File: config.mk
export PLATFORM = ihp-sg13g2
export DESIGN_NAME = stopwatch_btn_ctrl
export DESIGN_NICKNAME = d
export VERILOG_FILES = /design/src/rtl/stopwatch_btn_ctrl.sv
export SDC_FILE = /design/constraint.sdc
export NUM_CORES = 1
export LEC_CHECK = 0
export ABC_AREA = 1
export CORE_MARGIN = 24
export CORE_UTILIZATION = 38
export DETAILED_ROUTE_END_ITERATION = 10
export DONT_BUFFER_PORTS = 1
export PLACE_DENSITY = 0.58
export SYNTH_ARGS = -nofsm -noshare
export SYNTH_HDL_FRONTEND = slang
export SYNTH_SLANG_ARGS = --single-unit
export TNS_END_PERCENT = 50
File: constraint.sdc
create_clock -name clk -period 1.85 [get_ports clk]
set_input_delay 0.185 -clock clk [delete_from_list [all_inputs] [get_ports clk]]
set_output_delay 0.185 -clock clk [all_outputs]
set_load 0.05 [all_outputs]
File: src/rtl/stopwatch_btn_ctrl.sv
// Four-button front end for a stopwatch: synchronise, debounce and arm each button, then emit prioritised single-cycle commands.
// Optional long-press clear on the stop button is enabled by defining STOPWATCH_LONGPRESS_CLR_EN.
module stopwatch_btn_ctrl #(
  parameter logic [15:0] DEBOUNCE_CYCLES = 16'd50000,
  parameter logic [31:0] HOLD_CYCLES     = 32'd100000000
) (
  input  logic       clk,
  input  logic       rst_n,
  input  logic       btn_start_raw,
  input  logic       btn_lap_raw,
  input  logic       btn_stop_raw,
  input  logic       btn_clr_raw,
  output logic       start,
  output logic       lap,
  output logic       stop,
  output logic       clr,
  output logic [3:0] btn_level
);

  localparam int CNT_W = $clog2(int'(DEBOUNCE_CYCLES) + 1);
  localparam int ARM_W = $clog2(int'(DEBOUNCE_CYCLES) + 2);
  localparam logic [CNT_W-1:0] DB_LAST  = CNT_W'(DEBOUNCE_CYCLES - 16'd1);
  // The two reset-cleared sync stages read as low, so arming needs two samples more than a debounce.
  localparam logic [ARM_W-1:0] ARM_LAST = ARM_W'(DEBOUNCE_CYCLES + 16'd1);

  typedef enum logic [1:0] {
    DISARMED = 2'd0,
    IDLE     = 2'd1,
    PRESSED  = 2'd2
  } btn_state_e;

  logic [3:0]       raw;
  logic [3:0]       sync1_q, sync1_d;
  logic [3:0]       sync2_q, sync2_d;
  logic [3:0]       level_q, level_d;
  logic [3:0]       req_q, req_d;
  logic [3:0]       pulse_q, pulse_d;
  logic [CNT_W-1:0] cnt_q [4];
  logic [CNT_W-1:0] cnt_d [4];
  logic [ARM_W-1:0] arm_q [4];
  logic [ARM_W-1:0] arm_d [4];
  btn_state_e       state_q [4];
  btn_state_e       state_d [4];
  logic             hold_fire;

  assign raw = {btn_clr_raw, btn_stop_raw, btn_lap_raw, btn_start_raw};

  always_comb begin
    sync1_d = raw;
    sync2_d = sync1_q;
    level_d = level_q;
    req_d   = 4'b0000;
    for (int i = 0; i < 4; i++) begin
      cnt_d[i]   = '0;
      arm_d[i]   = '0;
      state_d[i] = state_q[i];
      if (sync2_q[i] != level_q[i]) begin
        if (cnt_q[i] == DB_LAST) level_d[i] = ~level_q[i];
        else                     cnt_d[i]   = cnt_q[i] + CNT_W'(1);
      end
      case (state_q[i])
        DISARMED: begin
          if (!level_q[i] && !sync2_q[i]) begin
            if (arm_q[i] == ARM_LAST) state_d[i] = IDLE;
            else                      arm_d[i]   = arm_q[i] + ARM_W'(1);
          end
        end
        IDLE: begin
          if (level_q[i]) begin
            state_d[i] = PRESSED;
            req_d[i]   = 1'b1;
          end
        end
        PRESSED: begin
          if (!level_q[i]) state_d[i] = IDLE;
        end
        default: state_d[i] = DISARMED;
      endcase
    end
    req_d[3] = req_d[3] | hold_fire;
  end

  // Lower-priority requests that collide with a higher one are simply lost.
  always_comb begin
    pulse_d = 4'b0000;
    if (req_q[3])      pulse_d = 4'b1000;
    else if (req_q[2]) pulse_d = 4'b0100;
    else if (req_q[1]) pulse_d = 4'b0010;
    else if (req_q[0]) pulse_d = 4'b0001;
  end

  always_ff @(posedge clk) begin
    if (!rst_n) begin
      sync1_q <= '0;
      sync2_q <= '0;
      level_q <= '0;
      req_q   <= '0;
      pulse_q <= '0;
      for (int i = 0; i < 4; i++) begin
        cnt_q[i]   <= '0;
        arm_q[i]   <= '0;
        state_q[i] <= DISARMED;
      end
    end else begin
      sync1_q <= sync1_d;
      sync2_q <= sync2_d;
      level_q <= level_d;
      req_q   <= req_d;
      pulse_q <= pulse_d;
      for (int i = 0; i < 4; i++) begin
        cnt_q[i]   <= cnt_d[i];
        arm_q[i]   <= arm_d[i];
        state_q[i] <= state_d[i];
      end
    end
  end

`ifdef STOPWATCH_LONGPRESS_CLR_EN
  logic [31:0] hold_q, hold_d;

  // Saturates at HOLD_CYCLES so a long hold fires exactly once until stop is released.
  always_comb begin
    hold_d    = '0;
    hold_fire = 1'b0;
    if (state_q[2] == PRESSED && level_q[2]) begin
      hold_d    = (hold_q == HOLD_CYCLES) ? hold_q : hold_q + 32'd1;
      hold_fire = (hold_q == HOLD_CYCLES - 32'd1);
    end
  end

  always_ff @(posedge clk) begin
    if (!rst_n) hold_q <= '0;
    else        hold_q <= hold_d;
  end
`else
  assign hold_fire = 1'b0;
`endif

  assign {clr, stop, lap, start} = pulse_q;
  assign btn_level               = level_q;

endmodule

# == Word-level counts from Yosys, hierarchy flattened ==
# Memories as Yosys holds them, arrays and structs flattened.
# Index checks and enable logic that the tools add are counted.
# totals
reg_bits,20
ram_bits,136
out_inout_bits,8
elab_cells,151
memories,3
# op_classes
n_addsub,8
eq_ne,20
n_mux,62
bitwise_logic,17
reduce_logical,27
# mem_list
memory,depth,word_bits,read_ports,rd_ports_with_merged_regs,wr,line_no,text
arm_q,4,16,4,0,4,40,logic [ARM_W-1:0] arm_q [4];
cnt_q,4,16,4,0,4,38,logic [CNT_W-1:0] cnt_q [4];
state_q,4,2,4,0,4,42,btn_state_e state_q [4];
# ops
operator,count
$mux 16,28
$add 16x1->16 const B,8
$eq 16x16->1 const B,8
$mux 2,21
$pmux 2 s3,4
$reduce_and 2->1,8
$or 1x1->1,12
$eq 2x1->1 const B,4
$eq 2x2->1 const B,4
$logic_not 1->1,8
$logic_not 2->1,4
$mux 1,7
$not 1->1,5
$logic_and 1x1->1,4
$mux 4,1
$ne 1x1->1,4
$reduce_or 4->1,1
$mux 3,1
$reduce_or 3->1,1
$reduce_or 2->1,1

# == Depth between registers and ports, before layout ==
# Gate-level depths: netlist (run 1).
# An unclocked memory read counts as a cell.
# logic_depth
depth_word,6
mapped_depth,13
mapped_depth_nobuf,13

# == Worst setup path before layout (run 1) ==
# OpenSTA, ideal clock, no wires.
# synth_timing
path_kind,reg-to-reg
startpoint,memory arm_q[3][0] (netlist bit)
endpoint,memory arm_q[3][15] (netlist bit)
setup_time_ps,120
arrival_time_ps,1219
required_ps,1730
setup_slack_ps,512
path_stages_with_launch,10
period_less_slack_ps,1338
path_cell_list,dfrbpq_1 -> nand2_2 -> nor3_2 -> nand4_1 -> nor3_2 -> nand4_1 -> nor3_2 -> nand2_2 -> nand2_2 -> nor2b_2
# synth_lines
element,line_no
"start, declared",40

==> results of run 1 <==
[power breakdown]
| part | total [W] | switching, W | internal [W] |
|---|---|---|---|
| clock | 0.00368 | 0.00111 | 0.00257 |
| sequential | 0.00463 | 0.0000166 | 0.00461 |
| combinational | 0.000124 | 0.0000877 | 0.0000360 |
[layout make-up]
type	count	share of cell area
clock inverter	4	0.00137
tie	156	0.0715
timing repair buffer	27	0.0175
sequential	156	0.482
multi-input combinational	515	0.291
inverter	121	0.0417
clock buffer	49	0.0949
[critical path, stage by stage, from the launching register on]
cell      delay [ps]
dfrbpq_1         210
nand2_2           80
nor3_2           130
nand4_1          200
nor3_2           160
nand4_1          240
nor3_2           190
nand2_2           90
nand2_2           40
nor2b_2           90
[cell families (layout without fill, tap and decap cells)]
kind of cell,after synthesis,count (layout),synth area share
flip-flops,156,156,0.587
XOR/XNOR,5,5,0.00558
AND/OR/NAND/NOR,474,474,0.323
AO/OA/AOI/OAI,36,36,0.0251
other,1,156,0.000558
buffers and inverters,135,201,0.0585
[worst paths after layout]
| check | start | end | slack (ps) | depth (start not counted) |
|---|---|---|---|---|
| worst min register to register | sync1_q[1] | sync2_q[1] | 250 | 2 |
| worst min-delay path | rst_n | arm_q[2][7] | -1 | 2 |
| worst max register to register | arm_q[3][0] | arm_q[3][15] | 320 | 9 |
| worst max-delay path | arm_q[3][0] | arm_q[3][15] | 320 | 9 |
[metal layers]
metal   wire, µm  vias up  part of all wire
Metal1         -     3025                 -
Metal2      9380     2113              0.55
Metal3      7510       18              0.44
Metal4        81        0            0.0048
Metal5         0        -                 0
[metrics by stage]
| stage | cells | instance area, µm² | worst slack, ps | utilization | total power (W) |
|---|---|---|---|---|---|
| final | 1028 | 15800 | 325 | 0.473 | 0.00843 |
| after global routing | 1028 | 15800 | 121 | 0.473 | 0.00870 |
| after CTS | 1026 | 15800 | 318 | 0.472 | 0.00851 |
| after detailed placement | 964 | 14200 | 318 | 0.422 | 0.00477 |
| after global placement | 964 | 14200 | 318 | 0.422 | 0.00477 |
| after floorplan | 962 | 14100 | 512 | - | 0.00475 |
[repair_timing]
action                                  4_1_cts  5_1_grt
hold endpoints to repair                     17        0
hold buffers                                  9        0
resized for setup                             0        0
endpoints found under the setup margin        0        0
[cell usage in the layout (no fill, tap or decap), types with 16 or more instances in the layout]
cell and n:
dfrbpq_1 156, nand4_1 22, nor3_2 18, tiehi 156
buf_8 33, nor2b_1 20, nand3_1 20, o21ai_1 21
nor3_1 115, buf_16 16, inv_1 124, nand2_2 16
nand2_1 61, nor2_1 154, buf_1 18
[registers in the layout (all words and copies together), names as in the netlist]
register,cells
btn_level,4
arm_q,64
req_q,4
state_q,8
pulse_q,4
cnt_q,64
sync2_q,4
sync1_q,4
==> metrics, run 1 <==
Worst Setup End Kind=flip-flop; CTS tree=built; Metal3 usage in global routing=0.0756; setup repair bufs after CTS=0; Metal2 Use GR=0.102; crit path max fanout=4; commonest cells in the netlist=dfrbpq_1, nor2_1, inv_1; fill count=slightly below 2,000; sequential area share after synthesis=0.587; PwrDens=approximately 530 nW/µm²; Hold Worst Slack=-1.44 ps; failing checks=hold timing, fanout limit; post-route setup TNS=0 ps; highest clock rate=approximately 0.66 GHz; routed length per instance=16.5 µm; number of port buffers=0; synthesis-to-finish area growth=21.7%; top cells by area, synth=dfrbpq_1, nor2_1, nor3_1, inv_1, nand2_1; Synth area leader=dfrbpq_1; clock slew seen by the registers of the worst setup and hold paths=approximately 30 ps; top_reg_cell synth=dfrbpq_1; Final #Nets=a little over 1,000; class of the most critical setup path=reg -> reg; # rows=48; Total Routed Length=roughly 17,000 µm; routability-driven placement congestion ratio=roughly 0.47; CTS max path bufs=3; gr busiest metal=Metal2; status=complete, but fails checks; Unique masters post-synth=25; Synth Register Bits=about 160; Initial DRC Count=138; path type of the worst min-delay path=in -> reg; gate count after technology mapping=807; max-fanout violation count=1; die area=~54,000 µm²; Mapped Avg Cell Area=~16 µm²; first-pass GRT wire length=~29,000 µm; die width=233 µm; Worst VDD drop=0.0125 V; Leak=about 1200 nW; Final period util=0.824; Boundary Pins=14; initial core utilization=0.388; RSZ-0062 raised after global routing=no; top-count cell post-synth=dfrbpq_1; CTS Root Buffer Type=buf_8; CP Launch Type=flip-flop; All-Layer GR Usage=0.0437; Max-Slew Margin vs Limit=0.874; Max-cap violations=0; Metal4 usage=0; n_taps=0; Pins Over Slew Limit=0; largest net degree at the start of global routing=17; CTS H-Tree Depth=5; GRT overflow=0; chip height=about 230 µm; Core Area=33,500 µm²; Clock Latency Late Sink=between 300 and 400 ps; Syn. warnings=1; Worst Clk Skew=roughly 5.3 ps; initial antenna violation count=0; shortest period the worst path allows=approximately 1500 ps; antenna diode count=0; multi-input logic area=~4600 µm²; DP HPWL=11,900 µm; Final Hold Vio Count=1; Via density=about 5; Pre-Repair DR Iteration Count=4; DR vias=5,156; worst path arrival time=between 1500 and 2000 ps; clk sinks=156; Critical Path RT=2100 ps; synthesized cell area=approximately 13,000 µm²; Yosys top cell area share=0.587; post-route ant nets=0; CTS Buf Count=49; setup violators final=0; vias in the first global route=5,199; DRC=0; worst slew pin tran=316 ps; share of cells above drive strength 1=0.0953; Seq. cell area=around 7600 µm²
No activity file was read; power rests on OpenSTA's default activity.
==> run 2, diff against run 1 <==
==> constraint.sdc (replaced) <==
create_clock -name clk -period 1.6 [get_ports clk]
set_input_delay 0.16 -clock clk [delete_from_list [all_inputs] [get_ports clk]]
set_output_delay 0.16 -clock clk [all_outputs]
set_load 0.05 [all_outputs]
==> run 2 against run 1 <==
The flow finishes with violations (fanout limit). Sequential share of layout area down 0.62 points. Non-clock buffer count grew 24. Critical path depth unchanged. Utilization increased by 0.63 points. Final area up 1.3%. Largest cell class unchanged. Cell count up 2.3%. Routed wire length up 1.6%. Maximum frequency up 2.5%. Die area stayed put. Setup slack worse by 210 ps. Worst hold slack gained 28 ps. Clock skew is 1.2 ps lower.
==> metrics, run 2 (same netlist as run 1, synthesis figures left out) <==
status=complete, but fails checks; failing checks=fanout limit; n_taps=0; max-fanout violation count=1; commonest cells after routing, fill and taps aside=tiehi, dfrbpq_1, nor2_1; Worst Setup End Kind=flip-flop; share of cells above drive strength 1=0.0989; CTS Root Buffer Type=buf_8; Worst Reg2Reg Path Length in Cells=9; Max-cap violations=0; CTS tree=built; All-Layer GR Usage=0.0438; Total Routed Length=between 15,000 and 20,000 µm; Comb pwr share=0.015; chip height=~230 µm; Pins Over Slew Limit=0; Net Switching=about 0.0014 W; clock slew seen by the registers of the worst setup and hold paths=around 30 ps; fill count=between 1,500 and 2,000; Cell Area, Placed=14,200 µm²; path type of the worst min-delay path=in -> reg; RSZ-0062 raised after global routing=yes; Worst Clk Skew=about 4 ps; DP Cell Count=about 1,000; most common cell after layout, fill and taps aside=tiehi; sequential fraction of design power=0.549; Boundary Pins=14; die area=around 54,000 µm²; initial antenna violation count=0; crit path max fanout=4; clock power share=0.435; Initial DRC Count=167; clk sinks=156; routed length per instance=between 15 and 20 µm; setup violators final=0; Pint=roughly 0.0083 W; Pre-Repair DR Iteration Count=4; PwrDens=607 nW/µm²; CP Launch Type=flip-flop; Final Hold Vio Count=0; Core Area=33,500 µm²; Critical Path RT=between 1500 and 2000 ps; hold path depth=4; # rows=48; CTS Buf Count=49; worst path arrival time=between 1500 and 2000 ps; Leak=between 1000 and 1500 nW; final instance area=16,100 µm²; worst slew pin tran=316 ps; routability-driven placement congestion ratio=between 0.4 and 0.5; Worst VDD drop=0.00797 V; post-route ant nets=0; Final #Nets=around 1,100; Via density=between 4 and 5; first-pass GRT wire length=28,800 µm; DP HPWL=approximately 12,000 µm; largest net degree at the start of global routing=17; synthesis-to-finish area growth=23.3%; CTS max path bufs=3; DR vias=~5,200; Clock Latency Late Sink=between 300 and 400 ps; GRT overflow=0; die width=233 µm; Final period util=0.930; antenna diode count=0; DRC=0; shortest period the worst path allows=around 1500 ps; class of the most critical setup path=reg -> reg; switching share of total power=0.143; number of port buffers=0; vias in the first global route=5,297; largest registers=arm_q x64, cnt_q x64, state_q x8; initial core utilization=0.388; CTS H-Tree Depth=5; Finished Layout Cells=approximately 1,100; highest clock rate=slightly below 0.7 GHz; Hold Worst Slack=between 20 and 30 ps; Post-Route Utilization=0.479; Max-Slew Margin vs Limit=0.874
==> run 2: repair_timing <==
action / CTS / global route
hold endpoints to repair: 17 / 0
setup buffers: 0 / 12
gates resized for setup: 0 / 5
endpoints found under the setup margin: 0 / 9
hold buffers: 11 / 0
==> run 2: metal layers <==
metal / routed length [µm] / GRT usage / up-vias
Metal1: - / - / 3070
Metal2: 9630 / 0.105 / 2110
Metal3: 7410 / 0.0731 / 29
Metal4: 201 / 0 / 0
Metal5: 0 / 0 / -
==> run 2: path summary, 6_finish.rpt <==
kind | startpoint | endpoint | slack [ps]
worst min-delay path | rst_n | arm_q[3][14] | 30
worst max-delay path | arm_q[0][0] | arm_q[0][15] | 110
worst max register to register | arm_q[0][0] | arm_q[0][15] | 110
worst min register to register | sync1_q[1] | sync2_q[1] | 250
==> run 2: layout make-up <==
cell class	count	area (µm²)	area share
Timing Repair Buffer	51	472	0.0294
Multi-Input combinational cell	515	4620	0.288
Clock inverter	4	21.8	0.00136
Clock buffer	49	1500	0.0937
Tie cell	156	1130	0.0705
Sequential cell	156	7640	0.476
Inverter	121	660	0.0411
==> run 2: metrics by stage <==
step           setup WS [ps]  setup TNS, ps  power (W)
2_1_floorplan            262              0    0.00549
3_3_place_gp             151              0    0.00551
3_5_place_dp             112              0    0.00552
4_1_cts                 96.4              0    0.00982
5_1_grt                -24.8          -65.8     0.0100
6_report                 112              0    0.00974
==> run 2: power groups by stage <==
stage	Clock (W)	Combinational, W	Sequential (W)
finish	0.00424	0.000150	0.00535
global route	0.00452	0.000175	0.00535
CTS	0.00433	0.000147	0.00535
detailed placement	0	0.000124	0.00539
global placement	0	0.000123	0.00539
floorplan	0	0.000106	0.00539
==> run 2: worst max-delay path, cell delays in order (launching register included) <==
cell      delay, ps
dfrbpq_1        210
nand2_2          80
nor3_2          130
nand4_1         210
nor3_2          160
nand4_1         200
nor3_2          170
nand2_2          80
nand2b_1         50
nor2b_1          80
==> run 3, diff against run 2 <==
--- a/config.mk
+++ b/config.mk
@@ -5,7 +5,6 @@
 export SDC_FILE = /design/constraint.sdc
 export NUM_CORES = 1
 export LEC_CHECK = 0
-export ABC_AREA = 1
 export CORE_MARGIN = 24
 export CORE_UTILIZATION = 38
 export DETAILED_ROUTE_END_ITERATION = 10
==> run 3 against run 2 <==
The flow still finishes with violations (fanout limit). Die area increased by 8.1%. Clock skew increased by 1.3 ps. Synthesized cell count increased by 2.1%. Non-clock buffer count decreased by 10. Critical path depth decreased by 1. Critical path type is now in -> reg. Critical endpoint is now arm_q[3][2].
==> metrics, run 3 <==
status=complete, but fails checks; failing checks=fanout limit; share of cells above drive strength 1=0.0659; highest clock rate=between 0.6 and 0.7 GHz; clk sinks=~160; Pre-Repair DR Iteration Count=4; Max-cap violations=0; post-route setup TNS=0 ps; gate count after technology mapping=824; post-route ant nets=0; antenna diode count=0; RSZ-0062 raised after global routing=no; shortest period the worst path allows=1430 ps; Reg-to-Reg End=cnt_q[2][15]; die area=58,700 µm²; Final #Nets=~1,000; Clock Latency Late Sink=~370 ps; Initial DRC Count=approximately 240; commonest cells after routing, fill and taps aside=dfrbpq_1, tiehi, nor2_1; n_taps=0; Worst Reg2Reg Path Length in Cells=6; Leak=1300 nW; Compound-Gate Fraction of Synth Area=0.0320; All-Layer GR Usage=0.0457; CTS Buf Count=49; CTS max path bufs=3; first-pass GRT wire length=between 30,000 and 40,000 µm; path type of the worst min-delay path=in -> reg; Metal4 wire len=about 96 µm; Pins Over Slew Limit=0; # rows=50; DP HPWL=between 10,000 and 15,000 µm; Post-Route Utilization=0.460; routed length per instance=approximately 19 µm; R2R setup slack=280 ps; Unique masters post-synth=30; initial core utilization=0.391; top-count cell post-synth=dfrbpq_1; Worst Setup SP=rst_n; DRC=0; Worst Clk Skew=~5.4 ps; Final WS setup=around 170 ps; Final Hold Vio Count=0; Cell Area, Placed=15,200 µm²; setup violators final=0; post-synthesis mux area share=0; Worst VDD drop=0.00513 V; top cells by area, synth=dfrbpq_1, xnor2_1, nor2_1, nand4_1, nor4_1; CTS tree=built; Core Area=about 37,000 µm²; routed wl Metal3=between 8000 and 9000 µm; synthesis-to-finish area growth=17.5%; Boundary Pins=14; CTS Root Buffer Type=buf_8; routability-driven placement congestion ratio=approximately 0.46; simple logic cell fraction of the synthesized area=0.262; DR vias=5,430; GRT overflow=0; synthesized cell area=~14,000 µm²; max-fanout violation count=1; worst setup path endpoint=arm_q[3][2]; main combinational cell family by area after synthesis=simple AND/OR/NAND/NOR gates; Metal2 WL=between 10,000 and 15,000 µm; PwrDens=a little under 600 nW/µm²; Synth Register Bits=around 160; class of the most critical setup path=in -> reg; largest registers=arm_q x64, cnt_q x64, state_q x8; CTS H-Tree Depth=5; pre-CTS setup slack=around 300 ps; vias in the first global route=5,745; chip height=about 240 µm; top_reg_cell synth=dfrbpq_1; Final period util=0.895; Yosys top cell area share=0.533; RR Startpoint=cnt_q[2][1]; xor-xnor portion of the synthesized cell area=0.118; largest net degree at the start of global routing=18; worst slew pin tran=approximately 380 ps; number of port buffers=0; worst path arrival time=around 1700 ps; Total Routed Length=roughly 19,000 µm; Max-Slew Margin vs Limit=0.848; Mapped Avg Cell Area=around 17 µm²; clock slew seen by the registers of the worst setup and hold paths=around 30 ps; Via density=between 5 and 6; Syn. warnings=1; initial antenna violation count=0; Critical Path RT=approximately 1900 ps; Synth area leader=dfrbpq_1; final instance area=~17,000 µm²; commonest cells in the netlist=dfrbpq_1, nor2_1, xnor2_1; Worst Setup End Kind=flip-flop; sequential area share after synthesis=0.533; CP Launch Type=primary input; crit path max fanout=10; die width=242 µm
==> run 3: cell type report <==
cell class,instances,area (µm²)
fillers,2201,19800
repair buffers,41,383
clock inverters,4,21.8
tie cells,156,1130
inverters,48,261
multi-input cells,578,5910
flip-flops and latches,156,7640
clock buffers,49,1500
==> run 3: routing by layer <==
metal	vias to the layer above	part of all wire	GRT usage
Metal3	32	0.44	0.0748
Metal1	3116	-	-
Metal5	-	0	0
Metal4	0	0.0050	0
Metal2	2282	0.56	0.112
==> run 3: per-stage QoR <==
step / hold slack [ps] / power, W / cells
6_report: 36.5 / 0.00976 / 1032
5_1_grt: 58.3 / 0.0101 / 1032
3_3_place_gp: 250 / 0.00551 / 968
4_1_cts: 49.1 / 0.00985 / 1030
3_5_place_dp: 253 / 0.00551 / 968
2_1_floorplan: 239 / 0.00552 / 979
==> run 3: where the power goes <==
group	internal [W]	switching [W]	total, W
sequential	0.00533	0.0000274	0.00535
combinational	0.0000460	0.0000941	0.000140
clock	0.00297	0.00130	0.00427
==> run 3: worst min path at each step <==
stage,from,cells past startpoint,endpoint
floorplan,req_q[1],1,pulse_q[0]
global placement,sync1_q[3],1,sync2_q[3]
detailed placement,sync1_q[2],1,sync2_q[2]
CTS,rst_n,2,btn_level[1]
global route,rst_n,2,btn_level[0]
finish,rst_n,2,btn_level[0]
==> run 3: kinds of logic (layout without fill, tap and decap cells) <==
family	after synthesis	count (layout)
xor gates and xnor gates	117	117
AOI/OAI and AO/OA	45	45
other	1	156
DFF	156	156
buffers and inverters	89	142
and+or+nand+nor	416	416
==> run 3: critical path, cell delays in order <==
cell           delay, ps
dlygate4sd3_1        440
buf_1                230
buf_2                200
nand2b_1              90
nor4_1               120
o21ai_1              170
buf_1                180
nor2_1                90
==> run 3: timing repair <==
item                                   in CTS  in global routing
setup buffers                               0                  0
resized for setup                           0                  1
setup endpoints to repair                   0                 15
endpoints found under the hold margin      35                  0
hold buffers                                9                  0
